### config.mk
export PLATFORM = asap7
export DESIGN_NAME = gol_gen_ctrl
export DESIGN_NICKNAME = d
export VERILOG_FILES = /design/src/rtl/gol_pkg.sv /design/src/rtl/gol_shadow_buf.sv /design/src/rtl/gol_gen_ctrl.sv
export SDC_FILE = /design/constraint.sdc
export NUM_CORES = 1
export LEC_CHECK = 0
export ABC_AREA = 1
export BUFFER_PORTS_ARGS = -buffer_cell BUFx2_ASAP7_75t_R
export CORE_MARGIN = 1
export CORE_UTILIZATION = 30
export CORNER = WC
export DETAILED_ROUTE_END_ITERATION = 8
export GPL_TIMING_DRIVEN = 0
export HOLD_SLACK_MARGIN = 12.0
export PLACE_DENSITY = 0.58
export SLEW_MARGIN = 20
export SYNTH_ARGS = -nofsm -noshare
export SYNTH_HDL_FRONTEND = slang
export SYNTH_SLANG_ARGS = --single-unit
### constraint.sdc
# times in ps, capacitances in fF
create_clock -name clk -period 710 [get_ports clk]
set_input_delay 35.5 -clock clk [delete_from_list [all_inputs] [get_ports clk]]
set_output_delay 35.5 -clock clk [all_outputs]
set_load 5 [all_outputs]
### src/rtl/gol_pkg.sv
// Shared types for the Game-of-Life generation controller: host opcodes,
// automatic-halt reasons and controller states.
package gol_pkg;

   typedef enum logic [2:0] {
      OP_NOP       = 3'd0,
      OP_WRITE_ROW = 3'd1,
      OP_CLEAR     = 3'd2,
      OP_COMMIT    = 3'd3,
      OP_RUN       = 3'd4,
      OP_STEP      = 3'd5,
      OP_PAUSE     = 3'd6
   } op_e;

   typedef enum logic [1:0] {
      H_NONE    = 2'd0,
      H_EXTINCT = 2'd1,
      H_STILL   = 2'd2,
      H_LIMIT   = 2'd3
   } halt_e;

   typedef enum logic [1:0] {
      S_IDLE   = 2'd0,
      S_RUN    = 2'd1,
      S_SETTLE = 2'd2,
      S_HALT   = 2'd3
   } state_e;

endpackage

### src/rtl/gol_shadow_buf.sv
// Row-addressed shadow pattern store. Holds the pattern the host builds up
// row by row before committing it to the cell array. Flat output uses
// index row*WIDTH+col. Clear has priority over a row write.
module gol_shadow_buf #(
   parameter int WIDTH  = 10,
   parameter int HEIGHT = 10,
   parameter int ROW_W  = 4
) (
   input  logic                      clk,
   input  logic                      rst,
   input  logic                      clr,
   input  logic                      wr_en,
   input  logic [ROW_W-1:0]          wr_row,
   input  logic [WIDTH-1:0]          wr_data,
   output logic [WIDTH*HEIGHT-1:0]   data
);

   logic [WIDTH*HEIGHT-1:0] data_r;

   // Pattern storage: clear wipes every row, a write replaces one row
   always_ff @(posedge clk or negedge rst) begin
      if (!rst) begin
         data_r <= {(WIDTH*HEIGHT){1'b0}};
      end else if (clr) begin
         data_r <= {(WIDTH*HEIGHT){1'b0}};
      end else begin
         for (int r = 0; r < HEIGHT; r++) begin
            if (wr_en && (wr_row == ROW_W'(r))) begin
               data_r[r*WIDTH +: WIDTH] <= wr_data;
            end
         end
      end
   end

   assign data = data_r;

endmodule

### src/rtl/gol_gen_ctrl.sv
// Generation controller for the toroidal Game-of-Life array. Takes host
// commands, loads the shadow pattern into the array, paces generation
// steps in RUN, counts generations and halts on extinction, still life or
// a generation limit. All outputs are registered.
module gol_gen_ctrl
   import gol_pkg::*;
#(
   parameter int WIDTH    = 10,
   parameter int HEIGHT   = 10,
   parameter int GEN_W    = 16,
   parameter int STEP_DIV = 1,
   localparam int ROW_W   = $clog2(HEIGHT)
) (
   input  logic                      clk,
   input  logic                      rst,
   input  logic                      cmd_valid,
   output logic                      cmd_ready,
   input  logic [2:0]                cmd_op,
   input  logic [ROW_W-1:0]          cmd_row,
   input  logic [WIDTH-1:0]          cmd_data,
   input  logic [GEN_W-1:0]          gen_limit,
   input  logic [WIDTH*HEIGHT-1:0]   grid_state,
   input  logic [WIDTH*HEIGHT-1:0]   grid_next,
   output logic                      grid_load,
   output logic [WIDTH*HEIGHT-1:0]   grid_load_data,
   output logic                      grid_step,
   output logic                      busy,
   output logic [GEN_W-1:0]          gen_count,
   output logic                      halt_valid,
   output logic [1:0]                halt_reason,
   output logic                      cmd_err
);

   localparam int N      = WIDTH * HEIGHT;
   localparam int PACE_W = (STEP_DIV > 1) ? $clog2(STEP_DIV) : 1;
   localparam logic [PACE_W-1:0] PACE_MAX = PACE_W'(STEP_DIV - 1);
   localparam logic [PACE_W-1:0] PACE_ONE = PACE_W'(1);
   localparam logic [ROW_W:0]    ROW_LIM  = HEIGHT[ROW_W:0];

   state_e              state_r, state_s;
   logic                ret_run_r, ret_s;      // SETTLE returns to RUN when set, else IDLE
   logic [PACE_W-1:0]   pace_r, pace_s;
   logic [GEN_W-1:0]    gen_count_r, gen_s, gen_inc_s;
   halt_e               halt_reason_r, reason_s, hit_s;
   logic                load_s, step_s, halt_s, err_s, wr_en_s, clr_s;
   logic                grid_load_r, grid_step_r, halt_valid_r, cmd_err_r;
   logic                cmd_ready_r, busy_r;
   logic                accept_s, tick_s, row_ok_s;
   op_e                 op_s;

   assign op_s      = op_e'(cmd_op);
   assign accept_s  = cmd_valid & cmd_ready_r;
   assign tick_s    = (pace_r == PACE_MAX);
   assign row_ok_s  = ({1'b0, cmd_row} < ROW_LIM);
   assign gen_inc_s = (gen_count_r == {GEN_W{1'b1}}) ? gen_count_r
                                                     : gen_count_r + {{(GEN_W-1){1'b0}}, 1'b1};

   gol_shadow_buf #(
      .WIDTH  (WIDTH),
      .HEIGHT (HEIGHT),
      .ROW_W  (ROW_W)
   ) u_shadow (
      .clk     (clk),
      .rst     (rst),
      .clr     (clr_s),
      .wr_en   (wr_en_s),
      .wr_row  (cmd_row),
      .wr_data (cmd_data),
      .data    (grid_load_data)
   );

   // Halt check on the current array contents, in priority order
   always_comb begin
      if (grid_state == {N{1'b0}}) begin
         hit_s = H_EXTINCT;
      end else if (grid_next == grid_state) begin
         hit_s = H_STILL;
      end else if ((gen_limit != {GEN_W{1'b0}}) && (gen_count_r >= gen_limit)) begin
         hit_s = H_LIMIT;
      end else begin
         hit_s = H_NONE;
      end
   end

   // Next state, output pulses and bookkeeping for the command/pacing FSM
   always_comb begin
      state_s  = state_r;
      ret_s    = ret_run_r;
      pace_s   = pace_r;
      gen_s    = gen_count_r;
      reason_s = halt_reason_r;
      load_s   = 1'b0;
      step_s   = 1'b0;
      halt_s   = 1'b0;
      err_s    = 1'b0;
      wr_en_s  = 1'b0;
      clr_s    = 1'b0;
      case (state_r)
         S_IDLE, S_HALT: begin
            if (accept_s) begin
               case (op_s)
                  OP_WRITE_ROW: begin
                     if (row_ok_s) begin
                        wr_en_s = 1'b1;
                     end else begin
                        err_s = 1'b1;
                     end
                  end
                  OP_CLEAR: clr_s = 1'b1;
                  OP_COMMIT: begin
                     load_s   = 1'b1;
                     gen_s    = {GEN_W{1'b0}};
                     reason_s = H_NONE;
                     state_s  = S_IDLE;
                  end
                  OP_RUN: begin
                     state_s  = S_RUN;
                     pace_s   = {PACE_W{1'b0}};
                     reason_s = H_NONE;
                  end
                  OP_STEP: begin
                     if (hit_s != H_NONE) begin
                        state_s  = S_HALT;
                        halt_s   = 1'b1;
                        reason_s = hit_s;
                     end else begin
                        step_s   = 1'b1;
                        gen_s    = gen_inc_s;
                        reason_s = H_NONE;
                        state_s  = S_SETTLE;
                        ret_s    = 1'b0;
                     end
                  end
                  OP_NOP, OP_PAUSE: err_s = 1'b0;
                  default: err_s = 1'b1;
               endcase
            end else begin
               err_s = 1'b0;
            end
         end
         S_RUN: begin
            if (accept_s && (op_s == OP_PAUSE)) begin
               // Pause suppresses a pending step, but a halt found this cycle still wins
               if (tick_s && (hit_s != H_NONE)) begin
                  state_s  = S_HALT;
                  halt_s   = 1'b1;
                  reason_s = hit_s;
               end else begin
                  state_s = S_IDLE;
               end
               pace_s = {PACE_W{1'b0}};
            end else begin
               err_s = accept_s;
               if (tick_s) begin
                  pace_s = {PACE_W{1'b0}};
                  if (hit_s != H_NONE) begin
                     state_s  = S_HALT;
                     halt_s   = 1'b1;
                     reason_s = hit_s;
                  end else begin
                     step_s  = 1'b1;
                     gen_s   = gen_inc_s;
                     state_s = S_SETTLE;
                     ret_s   = 1'b1;
                  end
               end else begin
                  pace_s = pace_r + PACE_ONE;
               end
            end
         end
         S_SETTLE: begin
            state_s = ret_run_r ? S_RUN : S_IDLE;
            pace_s  = {PACE_W{1'b0}};
         end
         default: state_s = S_IDLE;
      endcase
   end

   // State and registered outputs; reset drops every pulse immediately
   always_ff @(posedge clk or negedge rst) begin
      if (!rst) begin
         state_r       <= S_IDLE;
         ret_run_r     <= 1'b0;
         pace_r        <= {PACE_W{1'b0}};
         gen_count_r   <= {GEN_W{1'b0}};
         halt_reason_r <= H_NONE;
         grid_load_r   <= 1'b0;
         grid_step_r   <= 1'b0;
         halt_valid_r  <= 1'b0;
         cmd_err_r     <= 1'b0;
         cmd_ready_r   <= 1'b0;
         busy_r        <= 1'b0;
      end else begin
         state_r       <= state_s;
         ret_run_r     <= ret_s;
         pace_r        <= pace_s;
         gen_count_r   <= gen_s;
         halt_reason_r <= reason_s;
         grid_load_r   <= load_s;
         grid_step_r   <= step_s;
         halt_valid_r  <= halt_s;
         cmd_err_r     <= err_s;
         cmd_ready_r   <= (state_s != S_SETTLE);
         busy_r        <= (state_s == S_RUN) || (state_s == S_SETTLE);
      end
   end

   assign cmd_ready   = cmd_ready_r;
   assign grid_load   = grid_load_r;
   assign grid_step   = grid_step_r;
   assign busy        = busy_r;
   assign gen_count   = gen_count_r;
   assign halt_valid  = halt_valid_r;
   assign halt_reason = halt_reason_r;
   assign cmd_err     = cmd_err_r;

endmodule
### asap7_excerpts/config.mk
# From asap7/config.mk (excerpt)
# The design's config.mk overrides what is set with ?=.
export DONT_USE_CELLS          = *x1p*_ASAP7* *xp*_ASAP7*
export DONT_USE_CELLS          += SDF* ICG*
export IO_PLACER_H             ?= M4
export IO_PLACER_V             ?= M5
export MIN_ROUTING_LAYER       ?= M2
export MIN_CLK_ROUTING_LAYER   ?= M4
export MAX_ROUTING_LAYER       ?= M7
### asap7_excerpts/tech.lef
# From asap7/lef/asap7_tech_1x_201209.lef (excerpt)
LAYER M1
  TYPE ROUTING ;
  DIRECTION VERTICAL ;
  PITCH 0.036 ;
  WIDTH 0.018 ;
END M1
LAYER M2
  TYPE ROUTING ;
  DIRECTION HORIZONTAL ;
  WIDTH 0.018 ;
  PITCH 0.045 0.036 ;
END M2
LAYER M3
  TYPE ROUTING ;
  DIRECTION VERTICAL ;
  PITCH 0.036 ;
  WIDTH 0.018 ;
END M3
LAYER M4
  TYPE ROUTING ;
  DIRECTION HORIZONTAL ;
  PITCH 0.048 ;
  WIDTH 0.024 ;
END M4
LAYER M5
  TYPE ROUTING ;
  DIRECTION VERTICAL ;
  PITCH 0.048 ;
  WIDTH 0.024 ;
END M5
LAYER M6
  TYPE ROUTING ;
  DIRECTION HORIZONTAL ;
  PITCH 0.064 ;
  WIDTH 0.032 ;
END M6
LAYER M7
  TYPE ROUTING ;
  DIRECTION VERTICAL ;
  PITCH 0.064 ;
  WIDTH 0.032 ;
  TYPE ROUTING ;
  DIRECTION VERTICAL ;
END M7
# From asap7/lef/asap7sc7p5t_28_R_1x_220121a.lef (excerpt)
SITE asap7sc7p5t
  CLASS CORE ;
  SIZE 0.054 BY 0.270 ;
END asap7sc7p5t
### asap7_excerpts/setRC.tcl
# From asap7/setRC.tcl (excerpt)
# kohm/um and fF/um, for estimates until the routed wires are extracted.
set_layer_rc -layer M2 -resistance 4.62311E-02 -capacitance 1.84542E-01
set_layer_rc -layer M3 -resistance 3.63251E-02 -capacitance 1.53955E-01
set_layer_rc -layer M4 -resistance 2.03083E-02 -capacitance 1.89434E-01
set_layer_rc -layer M5 -resistance 1.93005E-02 -capacitance 1.71593E-01
set_layer_rc -layer M6 -resistance 1.18619E-02 -capacitance 1.76146E-01
set_layer_rc -layer M7 -resistance 1.25311E-02 -capacitance 1.47030E-01
set_wire_rc -signal -resistance 3.23151E-02 -capacitance 1.73323E-01
set_wire_rc -clock -resistance 5.13971E-02 -capacitance 1.44549E-01
### asap7_excerpts/cells.lib
/* An excerpt, not the whole library; the values are those that the flow read. Cells: for some kinds
   of gate, the type with the most total area after synthesis of run 1. It also covers part of the
   worst setup path after synthesis of run 1. Some of that path's arcs have their delay table, in
   full. Of an arc's conditions, only those that set its delay on the path are kept. The other
   tables are samples, cut to their first index points. Units and nominal conditions, the same in
   each file, are given once. Everything else is left out. */
/* asap7/lib/NLDM/asap7sc7p5t_AO_RVT_SS_nldm_211120.lib.gz */
library (asap7sc7p5t_AO_RVT_SS_nldm_211120) {
  delay_model : table_lookup;
  capacitive_load_unit (1,ff);
  leakage_power_unit : "1pW";
  time_unit : "1ps";
  voltage_unit : "1V";
  input_threshold_pct_fall : 50;
  input_threshold_pct_rise : 50;
  nom_temperature : 100;
  nom_voltage : 0.63;
  output_threshold_pct_fall : 50;
  output_threshold_pct_rise : 50;
  slew_lower_threshold_pct_fall : 10;
  slew_lower_threshold_pct_rise : 10;
  slew_upper_threshold_pct_fall : 90;
  slew_upper_threshold_pct_rise : 90;
  operating_conditions (PVT_0P63V_100C) {
    process : 1;
    temperature : 100;
    voltage : 0.63;
  }
  lu_table_template (delay_template_7x7_x1) {
    variable_1 : input_net_transition;
    variable_2 : total_output_net_capacitance;
  }
  cell (AO21x1_ASAP7_75t_R) {
    area : 0.08748;
    leakage_power () {
      value : 1595.57;
    }
    pin (Y) {
      direction : output;
      function : "(A1 * A2) + (B)";
    }
    pin (A1) {
      direction : input;
      capacitance : 0.514506;
    }
    pin (A2) {
      direction : input;
      capacitance : 0.528252;
    }
    pin (B) {
      direction : input;
      capacitance : 0.529141;
    }
  }
  cell (AOI21x1_ASAP7_75t_R) {
    area : 0.11664;
    pin (Y) {
      direction : output;
      function : "(!A1 * !B) + (!A2 * !B)";
      timing () {
        related_pin : "B";
        timing_sense : negative_unate;
        timing_type : combinational;
        when : "(A1 * !A2)";
        cell_fall (delay_template_7x7_x1) {
          index_1 ("5, 10, 20, 40, 80, 160, 320");
          index_2 ("0.36, 0.72, 1.44, 2.88, 5.76, 11.52, 23.04");
          values ( \
            "7.54271, 8.94355, 11.7421, 17.096, 27.7262, 48.7609, 90.5385", \
            "9.34375, 10.7954, 13.5252, 18.9195, 29.5741, 50.6164, 92.3416", \
            "12.3471, 14.2213, 17.3243, 22.6154, 33.2502, 54.3644, 96.0555", \
            "16.5252, 19.1656, 23.3249, 30.1635, 41.1507, 62.0488, 103.577", \
            "22.3744, 25.931, 31.9735, 41.4654, 55.6346, 77.4629, 118.696", \
            "30.7902, 35.6054, 43.9406, 56.9606, 76.8699, 106.009, 150.045", \
            "42.9402, 49.5255, 60.7004, 78.4038, 106.171, 147.247, 206.729" \
          );
        }
      }
    }
    pin (A1) {
      direction : input;
      capacitance : 1.02945;
    }
    pin (A2) {
      direction : input;
      capacitance : 0.885352;
    }
    pin (B) {
      direction : input;
      capacitance : 1.06635;
    }
  }
}
/* asap7/lib/NLDM/asap7sc7p5t_SEQ_RVT_SS_nldm_220123.lib */
library (asap7sc7p5t_SEQ_RVT_SS_nldm_220123) {
  power_lut_template (passive_power_template_7x1) {
    variable_1 : input_transition_time;
  }
  cell (DFFASRHQNx1_ASAP7_75t_R) {
    area : 0.37908;
    leakage_power () {
      value : 4004.39;
    }
    pin (QN) {
      direction : output;
      function : "IQN";
    }
    pin (CLK) {
      direction : input;
      capacitance : 0.433982;
      internal_power () {
        when : "(!D * !RESETN * !SETN * !QN)";
        rise_power (passive_power_template_7x1) {
          index_1 ("5, 10, 20");
          values ( \
            "0.212268, 0.210696, 0.208206" \
          );
        }
      }
    }
    pin (D) {
      direction : input;
      capacitance : 0.527811;
    }
    pin (RESETN) {
      direction : input;
      capacitance : 0.704025;
    }
    pin (SETN) {
      direction : input;
      capacitance : 1.02641;
    }
    ff (IQN,IQNN) {
      clear : "!SETN";
      clocked_on : "CLK";
      next_state : "!D";
      preset : "!RESETN";
    }
  }
}
/* asap7/lib/NLDM/asap7sc7p5t_SIMPLE_RVT_SS_nldm_211120.lib.gz */
library (asap7sc7p5t_SIMPLE_RVT_SS_nldm_211120) {
  lu_table_template (delay_template_7x7_x1) {
    variable_1 : input_net_transition;
    variable_2 : total_output_net_capacitance;
  }
  cell (AND2x2_ASAP7_75t_R) {
    area : 0.08748;
    pin (Y) {
      direction : output;
      function : "(A * B)";
      timing () {
        related_pin : "B";
        timing_sense : positive_unate;
        timing_type : combinational;
        cell_rise (delay_template_7x7_x1) {
          index_1 ("5, 10, 20, 40, 80, 160, 320");
          index_2 ("1.44, 2.88, 5.76, 11.52, 23.04, 46.08, 92.16");
          values ( \
            "27.9971, 33.6814, 43.6938, 62.556, 99.6417, 173.513, 321.044", \
            "29.6422, 35.3243, 45.3045, 64.2141, 101.282, 175.126, 322.664", \
            "32.8624, 38.5289, 48.544, 67.4141, 104.511, 178.392, 325.949", \
            "39.1545, 44.7979, 54.791, 73.6516, 110.788, 184.788, 332.309", \
            "48.3686, 54.1786, 64.3634, 83.3068, 120.4, 194.307, 341.884", \
            "61.0362, 67.081, 77.093, 96.362, 133.583, 207.427, 354.98", \
            "77.367, 84.0879, 94.6544, 113.627, 150.68, 225.064, 372.528" \
          );
        }
      }
    }
    pin (A) {
      direction : input;
      capacitance : 0.447496;
    }
    pin (B) {
      direction : input;
      capacitance : 0.490388;
    }
  }
  cell (NAND2x1_ASAP7_75t_R) {
    area : 0.08748;
    leakage_power () {
      value : 1019.9;
    }
    pin (Y) {
      direction : output;
      function : "(!A) + (!B)";
    }
    pin (A) {
      direction : input;
      capacitance : 0.924899;
    }
    pin (B) {
      direction : input;
      capacitance : 0.924444;
    }
  }
  cell (NOR2x1_ASAP7_75t_R) {
    area : 0.08748;
    leakage_power () {
      value : 1352.53;
    }
    pin (Y) {
      direction : output;
      function : "(!A * !B)";
    }
    pin (A) {
      direction : input;
      capacitance : 0.940205;
    }
    pin (B) {
      direction : input;
      capacitance : 0.955654;
    }
  }
  cell (XOR2x2_ASAP7_75t_R) {
    area : 0.16038;
    leakage_power () {
      value : 3291.53;
    }
    pin (Y) {
      direction : output;
      function : "(A * !B) + (!A * B)";
    }
    pin (A) {
      direction : input;
      capacitance : 0.847255;
    }
    pin (B) {
      direction : input;
      capacitance : 0.901156;
    }
  }
}
Word level (Yosys, flattened, before mapping)
Cells that the tools add are included.
W data, S select, Z words.
{ "word_totals": {"register_bits": 128, "in_bits": 236, "out_inout_bits": 124, "wordCells": 177} }
{ "op_classes": {"reduce_logical": 38, "add_sub_neg": 2, "n_eq_ne": 35, "bitwise": 2, "mux": 77, "order_cmp": 2} }
{ "op_table": {"columns": ["op", "n"], "rows": [
  ["$eq A100 B100 Y1", 1],
  ["$logic_not A100 Y1", 1],
  ["$mux W10", 10],
  ["$mux W100", 1],
  ["$mux W16", 5],
  ["$pmux W16 S2", 2],
  ["$mux W1", 36],
  ["$mux W2", 13],
  ["$reduce_bool A2 Y1", 12],
  ["$add A16 B1 Y16 const B", 1],
  ["$eq A16 B16 Y1 const B", 1],
  ["$eq A4 B3 Y1 const B", 4],
  ["$ge A16 B16 Y1", 1],
  ["$reduce_bool A16 Y1", 1],
  ["$logic_and A1 B1 Y1", 13],
  ["$ne A2 B2 Y1 const B", 6],
  ["$pmux W2 S3", 2],
  ["$pmux W1 S2", 5],
  ["$eq A3 B3 Y1 const B", 3],
  ["$ne A3 B3 Y1 const B", 3],
  ["$eq A4 B2 Y1 const B", 2],
  ["$eq A4 B4 Y1 const B", 2],
  ["$pmux W2 S2", 2],
  ["$reduce_and A7 Y1", 1],
  ["22 further kinds", 28]
]} }

Depth between registers and ports, before layout
Gate-level depths: netlist of run 1.
{ "logic_depth": {"depth_word": 12, "mapped_depth": 15, "depth_no_buf": 13} }

Modules after synthesis
Synthesis of run 1 repeated with hierarchy kept, for this count alone.
{ "unflattened": {"hier_cells": 1097, "hier_area_um2": 149.912} }
{ "modules_own_cells": {"columns": ["mod", "seq_area_each_um2", "area_per_inst_um2", "cells_per_inst", "instances"], "rows": [
  ["gol_shadow_buf", 37.908, 76.939, 479, 1],
  ["gol_gen_ctrl", 10.235, 72.973, 618, 1]
]} }

Least setup slack after synthesis of run 1
OpenSTA, ideal clock, no wires.
{ "synth_path": {"kind": "flip-flop to flip-flop", "startpoint": "register gen_count_r[2], in the netlist gen_count[2]", "endpoint": "register gen_count_r[8], in the netlist gen_count[8]", "arrival_time_ps": 536.0, "t_required_ps": 674.3, "synth_period_minus_slack_ps": 571.7, "stages_incl_launch_ff": 15, "setup_slack_ps": 138.3, "n_path_buf": 1, "setup_time_ps": 35.7, "path_cell_list": "DFFASRHQNx1 INVx1 AND3x1 NAND2x1 NOR2x1 AND2x2 INVx2 NOR2x1 INVx2 NOR2x2 BUFx6f AOI21x1 NOR2x2 OAI21x1 NAND2x2"} }
{ "synth_between": {"elab_chain_cells": 10, "elab_cells_between_ends": 15, "classes_between": "add/sub: 1; order compare: 1; eq/ne: 1; mux: 10; reduce/logical: 2"} }
{ "synth_rtl": {"columns": ["element", "line", "rtl"], "rows": [
  ["start: declaration", "gol_gen_ctrl.sv:43", "logic [GEN_W-1:0] gen_count_r, gen_s, gen_inc_s;"],
  ["start signal: assignment", "gol_gen_ctrl.sv:185", "gen_count_r <= {GEN_W{1'b0}};"],
  ["start signal: assignment", "gol_gen_ctrl.sv:197", "gen_count_r <= gen_s;"],
  ["$ge A16 B16 Y1", "gol_gen_ctrl.sv:78", "end else if ((gen_limit != {GEN_W{1'b0}}) && (gen_count_r >= gen_limit)) begin"],
  ["$logic_and A1 B1 Y1", "gol_gen_ctrl.sv:78", null],
  ["$mux W2", "gol_gen_ctrl.sv:78", null],
  ["$mux W2", "gol_gen_ctrl.sv:76", "end else if (grid_next == grid_state) begin"],
  ["$mux W2", "gol_gen_ctrl.sv:74", "if (grid_state == {N{1'b0}}) begin"],
  ["$reduce_bool A2 Y1", "gol_gen_ctrl.sv:122, gol_gen_ctrl.sv:156", null],
  ["$mux W16 *", "gol_gen_ctrl.sv:122, gol_gen_ctrl.sv:156", null],
  ["$pmux W16 S2 / $mux W16 (equally long branches)", "gol_gen_ctrl.sv:101, gol_gen_ctrl.sv:154", null],
  ["$mux W16 (on tied branches)", "gol_gen_ctrl.sv:100, gol_gen_ctrl.sv:142", null],
  ["$pmux W16 S2 *", "gol_gen_ctrl.sv:98", "case (state_r)"]
]} }
Every way passes the cells marked *; elsewhere a longest branch is shown, timed or not. The select of a mux whose other input is x is not followed.
A chain may end at the register's enable or synchronous reset.

Final worst setup path of run 1
{ "layout_path": {"startpoint": "register gen_count_r[15], in the netlist gen_count[15]", "endpoint": "register gen_count_r[9], in the netlist gen_count[9]"} }
Same word-level chain as after synthesis.

Cells and area after synthesis of run 1, for the excerpt's cell types
{ "synth_cells_by_type": {"columns": ["cell", "n", "total_area_um2"], "rows": [
  ["DFFASRHQNx1", 127, 48.143],
  ["NOR2x1", 181, 15.834],
  ["XOR2x2", 59, 9.462],
  ["AO21x1", 105, 9.185],
  ["NAND2x1", 100, 8.748],
  ["AOI21x1", 28, 3.266],
  ["AND2x2", 22, 1.925],
  ["other types (29)", 413, 36.873],
  ["total", 1035, 133.436]
]} }

Worst setup path after synthesis of run 1, arc by arc
OpenSTA, ideal clock, no wires.
{ "synth_path_start": {"kind": "flip-flop to flip-flop", "launch_clk_at_ps": 0.0} }
{ "synth_arcs": {"columns": ["cell", "arc", "edge_in_out", "input_slew_ps", "load_cap_fF", "arc_delay_ps", "out_arrival_ps"], "rows": [
  ["DFFASRHQNx1", "CLK to QN", "rise to fall", 0.0, 2.85, 101.8, 101.8],
  ["INVx1", "A to Y", "fall to rise", 59.8, 5.51, 61.2, 163.0],
  ["AND3x1", "C to Y", "rise to rise", 88.0, 1.41, 54.1, 217.1],
  ["NAND2x1", "B to Y", "rise to fall", 31.0, 2.91, 27.6, 244.7],
  ["NOR2x1", "B to Y", "fall to rise", 44.3, 1.62, 28.9, 273.6],
  ["AND2x2", "B to Y", "rise to rise", 37.3, 3.50, 46.1, 319.7],
  ["INVx2", "A to Y", "rise to fall", 34.3, 1.98, 17.8, 337.5],
  ["NOR2x1", "B to Y", "fall to rise", 18.1, 2.96, 30.5, 368.0],
  ["INVx2", "A to Y", "rise to fall", 49.9, 4.37, 29.8, 397.9],
  ["NOR2x2", "B to Y", "fall to rise", 32.3, 2.19, 22.2, 420.0],
  ["BUFx6f", "A to Y", "rise to rise", 28.1, 10.55, 38.1, 458.1],
  ["AOI21x1", "B to Y", "rise to fall", 31.2, 1.81, 22.3, 480.4],
  ["NOR2x2", "A to Y", "fall to rise", 35.1, 0.87, 18.9, 499.3],
  ["OAI21x1", "A2 to Y", "rise to fall", 17.9, 1.91, 19.7, 519.0],
  ["NAND2x2", "B to Y", "fall to rise", 30.1, 0.53, 17.0, 536.0]
]} }
{ "synth_capture": {"arrival_time_ps": 536.0, "t_required_ps": 674.3, "setup_slack_ps": 138.3} }

==> metrics.txt, run 1 <==
clk slew on worst S/H paths=24 ps; Die H=23.1 um; sequential share of the synthesized area=0.361; Max VDD drop=2.98 mV; P_leak=1880 nW; Pre-Repair DR Iteration Count=5; CP cell instances=XOR2x2 -> NAND2x2 -> INVx2 -> NAND2x1 -> NAND2x1 -> AOI21x1 -> OAI21x1 -> AOI22x1 -> NAND2x2 -> BUFx12f -> NOR2x2 -> OAI21x1 -> NAND2x2; Period minus WS final=630 ps; slowest CP cell=DFFASRHQNx1; Die Wd=23.1 um; Synth Cell Area=133 um^2; Reg power frac=0.296; gr ovfl total=0; Post-CTS Setup Bufs=0; critical path capture point type=register; Post-Route WL=3.77 mm; post-synthesis area per instance=0.129 um^2; PwrDens=5130 mW/mm^2; GPL Wtd Cong=0.609; # rows=77; Setup CP Type=reg -> reg; HP Class=in -> reg; simple-gate share of the synthesized area=0.290; Longest Clk Path Bufs=2; later-pin clock latency in the skew report=138 ps; M3 Track Usage GR=0.163; M4 usage=0.0526; # Max-Cap Violations=0; GRT Total Usage=0.0850; filler instances=2267; largest net degree at the start of global routing=55; Final WS setup=79.7 ps; Arr. time, crit path=733 ps; M2 GRT Util=0.175; Worst path max stage delay=128 ps; Ports=360; vias in the first global route=10300; Compound-Gate Fraction of Synth Area=0.129; post-synthesis cell type count=36; drt drc=0; Final setup viols=0; area delta synth->final=33.7%; clk_skew=20.0 ps; adder-cell share of the synthesized area=0.00688; DRT iter0 DRCs=299; die area=533 um^2; largest family of logic cells by synthesized area=simple AND/OR/NAND/NOR gates; via count=10500; Nets=1812; Cells after Synth=1035; Place WS=85.3 ps; switching share of power=0.423; Final Hold Fails=0; Slew @ Worst Pin=166 ps; clock sinks=127; Starting Density=0.305; Slew Viols, Final=0; Setup crit start kind=register; xor/xnor share of the synthesized area=0.132; share of synthesized registers carrying an async set or reset=1.00; commonest cells after routing, fill and taps aside=BUFx2 (419), NOR2x1 (181), INVx1 (162); Antenna Nets Post-Route=0; # diodes=0; Final Cell Area=178 um^2; CTS Buf Count=17; core area=438 um^2; DP Area=170 um^2; CP most frequent cell=NAND2x2; Synth Register Bits=127; Port Buffers=359; Tcrit/Tclk final=0.888; CTS tree=built; setup TNS=0 ps; Logic pwr share=0.515; Top FF cell, synth=DFFASRHQNx1; wire length per cell=2.16 um; clock power share=0.189; FMAX=1.59 GHz; CP Data Required Time=813 ps; commonest non-fill, non-tap cell in the layout=BUFx2; first-pass GRT wire length=5.59 mm; Hold-fix buffers, CTS=27; GRT Max-Usage Layer=M2; share of post-route cells with drive strength above 1=0.403; DPL Wire Length=3.15 mm; status=finished clean; internal power=0.527 mW; P_sw=0.387 mW; cell family with most CP delay=compound AO/OA/AOI/OAI gates; vias per inst=6.03; CTS root buf=BUFx4; RSZ-0062 raised after global routing=no; worst path bufs/invs=2; warnings from Yosys=1; worst rel slew slack=0.482; Crit Path Max Fanout=10; Clock H-tree levels=4
-- worst paths after layout --
kind / from / to / slack [ps] / cells after the start
min in group asynchronous: rst / u_shadow.data[85] / 27 / 6
max in group asynchronous: rst / halt_valid / 541 / 7
worst min register to register: halt_reason[1] / halt_reason[1] / 83 / 1
worst max-delay path: gen_count[15] / gen_count[9] / 80 / 13
worst min-delay path: cmd_data[1] / u_shadow.data[11] / 21 / 4
worst max register to register: gen_count[15] / gen_count[9] / 80 / 13
-- power by group through the flow --
stage | combinational (mW) | clock [mW] | sequential [mW]
5_1_grt | 0.495 | 0.184 | 0.275
2_1_floorplan | 0.353 | 0 | 0.267
3_3_place_gp | 0.469 | 0 | 0.274
6_report | 0.472 | 0.173 | 0.271
3_5_place_dp | 0.472 | 0 | 0.274
4_1_cts | 0.476 | 0.176 | 0.271
-- cell usage after synthesis (2+ instances only) --
library cell,instances,area (um^2)
AND2x2,22,1.92
AND3x1,9,0.787
AND4x1,4,0.408
AND5x1,2,0.233
AO21x1,105,9.19
AOI21x1,28,3.27
AOI22x1,2,0.292
BUFx2,25,1.82
BUFx3,8,0.700
BUFx6f,3,0.437
DFFASRHQNx1,127,48.1
INVx1,162,7.09
INVx2,6,0.350
MAJx2,7,0.919
NAND2x1,100,8.75
NAND2x2,8,1.17
NAND3x1,8,1.28
NOR2x1,181,15.8
NOR2x2,7,1.02
NOR3x1,10,1.60
OA21x2,2,0.204
OAI21x1,30,3.50
OR2x2,9,0.787
OR3x1,18,1.57
OR4x1,33,3.37
XNOR2x2,51,8.18
XOR2x2,59,9.46
-- metrics by stage --
step                       util  instances  power (mW)  hold slack, ps
after floorplan               -       1161       0.620            7.25
after global placement    0.387       1674       0.743            77.7
after detailed placement  0.389       1676       0.746            53.0
after CTS                 0.406       1735       0.923            13.4
after global routing      0.407       1743       0.953            12.4
final                     0.407       1743       0.916            21.1
-- tightest hold or removal path: stages --
cell and delay (ps):
BUFx2 24, BUFx2 26, AND2x2 48, AO21x1 41
-- state kept, by name, indices dropped and copies added (netlist names) --
signal / cells
u_shadow.data: 100
gen_count: 16
halt_reason: 2
state_r: 2
busy: 1
cmd_err: 1
cmd_ready: 1
grid_load: 1
grid_step: 1
halt_valid: 1
ret_run_r: 1
-- cell type report --
class	instances	area, um^2	area share
buffer	37	3.22	0.0181
clock buffer	22	4.13	0.0231
clock inverter	10	1.12	0.00629
inverter	169	7.52	0.0422
multi-input combinational	701	74.5	0.418
sequential	127	48.1	0.270
tap	154	4.49	0.0252
tie	127	5.55	0.0311
timing repair buffer	396	29.7	0.166
-- kinds of logic (layout without fill, tap and decap cells) --
group / after synthesis / in the layout
compound gates: 173 / 173
flops: 127 / 127
other cells: 1 / 127
fa+ha+maj: 7 / 7
xor+xnor: 110 / 110
buf+inv: 206 / 634
simple gates: 411 / 411
-- routing by layer --
layer	share of wire	wire length (um)	up-vias
M7	0	0	-
M6	0	0	0
M5	0.046	175	0
M4	0.14	520	178
M3	0.46	1720	686
M2	0.36	1350	5465
M1	-	-	4177
Note: power is estimated with default switching activity, not from simulation.
==> run 2, diff against run 1 <==
--- a/config.mk
+++ b/config.mk
@@ -17,4 +17,6 @@
 export SLEW_MARGIN = 20
 export SYNTH_ARGS = -nofsm -noshare
 export SYNTH_HDL_FRONTEND = slang
+export SYNTH_HIERARCHICAL = 1
+export SYNTH_MINIMUM_KEEP_SIZE = 0
 export SYNTH_SLANG_ARGS = --single-unit
==> run 2 against run 1 <==
Effect of this change:
- power shrank 10%
- sequential power decreased by 10%
- die area up 11%
- area after synthesis rose by 12%
- non-clock buffer count shrank 15
- global-route usage is 0.065 points higher
- count of clock-buffer cells in the layout fell by 2
- fmax rose by 5.2%
- via count grew 7.3%
- synthesized cell count rose by 6.0%
==> metrics.txt, run 2 <==
Die Wd=24.4 um; Final Hold Fails=0; sequential share of the synthesized area=0.321; top-area cell type share of the netlist area=0.321; CTS tree=built; xor/xnor share of the synthesized area=0.133; P_leak=2220 nW; Top FF cell, synth=DFFASRHQNx1; share of post-route cells with drive strength above 1=0.406; Inst Count DP=1747; clock sinks=127; PwrDens=4210 mW/mm^2; Slew Viols, Final=0; post-synthesis area per instance=0.137 um^2; area of the multi-input gates=89.3 um^2; via count=11300; setup TNS=0 ps; Synth Register Bits=127; sequential cell area=48.1 um^2; area delta synth->final=30.2%; vias in the first global route=10900; DP Area=187 um^2; # diodes=0; clk_skew=17.3 ps; simple-gate share of the synthesized area=0.315; # Max-Cap Violations=0; crit path to=gen_count[8]; Slew @ Worst Pin=174 ps; warnings from Yosys=33; Final WS setup=111 ps; R2R Setup Slk=111 ps; M3 wire len=1.91 mm; largest net degree at the start of global routing=52; critical path capture point type=register; gr ovfl total=0; Starting Density=0.304; FMAX=1.67 GHz; Place WS=120 ps; DRT iter0 DRCs=165; Compound-Gate Fraction of Synth Area=0.144; CP cell instances=INVx1 -> NOR2x1 -> NOR2x2 -> AND2x2 -> INVx1 -> AO21x1 -> BUFx3 -> INVx5 -> NAND2x2 -> INVx4 -> BUFx6f -> OAI21x1 -> NAND2x2; largest family of logic cells by synthesized area=simple AND/OR/NAND/NOR gates; Setup CP Type=reg -> reg; Setup crit start kind=register; DRT M2 WL=1.51 mm; Post-Route WL=4.17 mm; Worst path max stage delay=109 ps; Period minus WS final=599 ps; cell with the most instances after synthesis=INVx1; Worst Hold Launch=cmd_valid; RR Endpoint=gen_count[8]; Ports=360; slowest CP cell=DFFASRHQNx1; commonest non-fill, non-tap cell in the layout=BUFx2; drt drc=0; final cell count without fillers=1789; Crit Path Max Fanout=10; Cells after Synth=1097; GRT Total Usage=0.0856; core area=494 um^2; Die H=24.4 um; max reg flops=100; Arr. time, crit path=676 ps; Antenna Nets Post-Route=0; CTS root buf=BUFx8; CTS Buf Count=17; Final setup viols=0; CP Data Required Time=786 ps; worst reg2reg path depth=13; Port Buffers=359; Synth Cell Area=150 um^2; RSZ-0062 raised after global routing=no; Crit. Startpoint=state_r[0]; WL M4=566 um; Max VDD drop=1.44 mV; die area=593 um^2; filler instances=2524; wire length per cell=2.33 um; share of synthesized registers carrying an async set or reset=1.00; Tcrit/Tclk final=0.844; Pre-Repair DR Iteration Count=4; largest cells by area after synthesis=DFFASRHQNx1 (32%), NAND3x1 (12%), OAI21x1 (11%); status=finished clean; reg2reg start=state_r[0]; HP Class=in -> reg; vias per inst=6.30; commonest cells after routing, fill and taps aside=BUFx2 (390), INVx1 (161), OAI21x1 (142); adder-cell share of the synthesized area=0.00350; Longest Clk Path Bufs=2; top cells by count, synth=INVx1 (161), OAI21x1 (142), DFFASRHQNx1 (127); Final Cell Area=195 um^2; WHS=31.3 ps; post-synthesis cell type count=43; later-pin clock latency in the skew report=122 ps; Nets=1849; worst rel slew slack=0.456; DPL Wire Length=3.54 mm; Clock H-tree levels=4; first-pass GRT wire length=6.20 mm; # rows=82; GPL Wtd Cong=0.604; Yosys top cell by area=DFFASRHQNx1; clk slew on worst S/H paths=18 ps
## run 2: changes by cell type after synthesis, moves of 23 or more
cell / before / now
NOR2x1: 181 / 122
AO21x1: 105 / 12
XOR2x2: 59 / 82
OAI21x1: 30 / 142
NAND3x1: 8 / 108
## run 2: cells by family (layout without fill, tap and decap cells)
| kind of cell | after synthesis | after routing |
|---|---|---|
| compound gates | 188 | 188 |
| xor+xnor | 124 | 124 |
| fa+ha+maj | 4 | 4 |
| buf+inv | 224 | 627 |
| flops | 127 | 127 |
| other cells | 2 | 127 |
| simple gates | 428 | 428 |
## run 2: repair_timing
action,4_1_cts,5_1_grt
setup endpoints to repair,0,0
hold endpoints to repair,78,3
setup buffers,0,0
hold buffers,7,4
## run 2: per-stage QoR
stage           util  total power [mW]
6_report       0.395             0.822
5_1_grt        0.395             0.854
4_1_cts        0.395             0.830
3_5_place_dp   0.379             0.599
3_3_place_gp   0.377             0.595
2_1_floorplan      -             0.485
## run 2: how the worst min path moves through the flow
| stage | slack [ps] | endpoint | depth (start not counted) |
|---|---|---|---|
| final | 31 | grid_load | 6 |
| after floorplan | 7 | busy | 0 |
| after CTS | 12 | u_shadow/data[11] | 5 |
| after detailed placement | 49 | u_shadow/data[11] | 1 |
| after global routing | 33 | u_shadow/data[11] | 6 |
| after global placement | 83 | u_shadow/data[46] | 1 |
## run 2: area by class of cell
cell class	instances	area share
inverter	178	0.0417
clock inverter	11	0.00605
sequential	127	0.247
tap	164	0.0245
clock buffer	20	0.0302
timing repair buffer	372	0.144
multi-input combinational	744	0.457
buffer	46	0.0218
tie	127	0.0284
## run 2: critical path: cells and delay by family (launching register included)
kind,cells,cell delay (ps)
buffers and inverters,6,211
and+or+nand+nor,5,173
DFF,1,109
AOI/OAI and AO/OA,2,63
## run 2: per-layer routing
layer,track usage,share of wire
M7,0,0
M4,0.0573,0.14
M5,0.0236,0.040
M2,0.176,0.36
M6,0,0
M3,0.165,0.46
## run 2: where the power goes
| group | total (mW) | switching (mW) | internal [mW] |
|---|---|---|---|
| registers | 0.244 | 0.0424 | 0.201 |
| logic | 0.350 | 0.215 | 0.133 |
| clock network | 0.228 | 0.0828 | 0.146 |
==> run 3, diff against run 2 <==
==> constraint.sdc (replaced) <==
# times in ps, capacitances in fF
create_clock -name clk -period 620 [get_ports clk]
set_input_delay 31 -clock clk [delete_from_list [all_inputs] [get_ports clk]]
set_output_delay 31 -clock clk [all_outputs]
set_load 5 [all_outputs]
==> run 3 against run 2 <==
Effect of this change:
- sequential cell count is the same
- global-route usage is essentially flat
- sequential power grew 14%
- worst setup slack lost 88 ps
- sequential share of layout area is essentially flat
- routed wire length grew 0.46%
- worst hold slack lost 12 ps
- via count grew 0.41%
- power grew 15%
- utilization is essentially flat
- first-iteration DRC count shrank 3.0%
==> metrics.txt, run 3 (synthesized netlist as in run 2, its figures left out) <==
Setup CP Type=reg -> reg; # rows=82; Longest Clk Path Bufs=2; worst hold path depth=5; GRT Total Usage=0.0858; RSZ-0062 raised after global routing=no; Slew Viols, Final=0; CTS tree=built; cell family with most CP delay=buffers and inverters; worst path bufs/invs=6; slowest CP cell=DFFASRHQNx1; via count=11300; Ports=360; vias per inst=6.33; Final setup viols=0; Pre-Repair DR Iteration Count=6; status=finished clean; Arr. time, crit path=673 ps; Max VDD drop=1.65 mV; reg2reg start=state_r[1]; Starting Density=0.304; RR Endpoint=gen_count[8]; CTS root buf=BUFx8; largest net degree at the start of global routing=52; DRT iter0 DRCs=160; HP Class=in -> reg; commonest non-fill, non-tap cell in the layout=BUFx2; Worst path max stage delay=100 ps; Port Buffers=359; Die H=24.4 um; Antenna Nets Post-Route=0; Worst Hold Launch=cmd_op[2]; CP Data Required Time=696 ps; Final Hold Fails=0; # diodes=0; Period minus WS final=597 ps; later-pin clock latency in the skew report=122 ps; R2R Setup Slk=23 ps; critical path capture point type=register; area delta synth->final=30.3%; max reg flops=100; CP cell instances=INVx1 -> NOR2x2 -> NOR2x2 -> AND2x2 -> INVx1 -> AO21x1 -> BUFx3 -> INVx5 -> NAND2x2 -> INVx4 -> BUFx6f -> OAI21x1 -> NAND2x2; share of post-route cells with drive strength above 1=0.407; Place WS=30.2 ps; first-pass GRT wire length=6.22 mm; Crit Path Max Fanout=10; setup TNS=0 ps; PwrDens=4820 mW/mm^2; commonest cells after routing, fill and taps aside=BUFx2 (391), INVx1 (161), OAI21x1 (142); core area=494 um^2; wire length per cell=2.34 um; Nets=1850; GPL Wtd Cong=0.604; die area=593 um^2; overall power=0.942 mW; worst reg2reg path depth=13; worst rel slew slack=0.457; DP Area=187 um^2; Final Cell Area=195 um^2; P_leak=2220 nW; DPL Wire Length=3.54 mm; Final WS setup=23.0 ps; clock sinks=127; gr ovfl total=0; Tcrit/Tclk final=0.963; vias in the first global route=10900; # Max-Cap Violations=0; drt drc=0; CTS Buf Count=17; Clock H-tree levels=4; Post-Route WL=4.18 mm; Setup crit start kind=register; Die Wd=24.4 um; Slew @ Worst Pin=174 ps; clk_skew=17.2 ps; FMAX=1.68 GHz; clk slew on worst S/H paths=18 ps; Hold Path End=halt_valid
run 3: how the worst max path moves through the flow:
stage                  from           end  slack [ps]  cells after the start
6_report         state_r[1]  gen_count[8]          23                     13
5_1_grt          state_r[1]  gen_count[9]           2                     13
4_1_cts          state_r[0]  gen_count[9]          23                     13
3_5_place_dp     state_r[0]  gen_count[9]          30                     13
3_3_place_gp     state_r[0]  gen_count[9]          32                     13
2_1_floorplan  gen_count[6]  gen_count[6]          68                     10
run 3: worst min-delay path, stage by stage:
cell	delay [ps]
BUFx2	29
AND3x1	28
AO21x1	35
NAND2x2	18
INVx2	11
run 3: report_power, final:
group	switching, mW	total [mW]	internal (mW)
Combinational	0.247	0.402	0.153
Sequential	0.0482	0.279	0.230
Clock	0.0949	0.262	0.167
Total	0.390	0.942	0.550
run 3: area by class of cell:
type | count | area (um^2)
Timing Repair Buffer | 373 | 28.1
Buffer | 46 | 4.26
Clock inverter | 11 | 1.18
Fill cell | 2534 | 298
Tap cell | 164 | 4.78
Sequential cell | 127 | 48.1
Inverter | 178 | 8.15
Multi-Input combinational cell | 744 | 89.3
Tie cell | 127 | 5.55
Clock buffer | 20 | 5.89
run 3: timing repair:
action / in CTS / in global routing
hold buffers: 10 / 1
setup endpoints to repair: 0 / 2
endpoints found under the hold margin: 78 / 1
setup buffers: 0 / 1
run 3: metal layers:
layer,GRT usage,wire (um),part of all wire
M7,0,0,0
M6,0,0,0
M5,0.0236,171,0.041
M4,0.0573,562,0.13
M3,0.165,1930,0.46
M2,0.177,1520,0.36
run 3: per-stage QoR:
stage               hold slack, ps  utilization  instances
floorplan                     2.75            -       1222
global placement              82.7        0.377       1745
detailed placement            44.2        0.379       1747
CTS                           15.1        0.395       1788
global route                  19.0        0.396       1790
finish                        19.1        0.396       1790
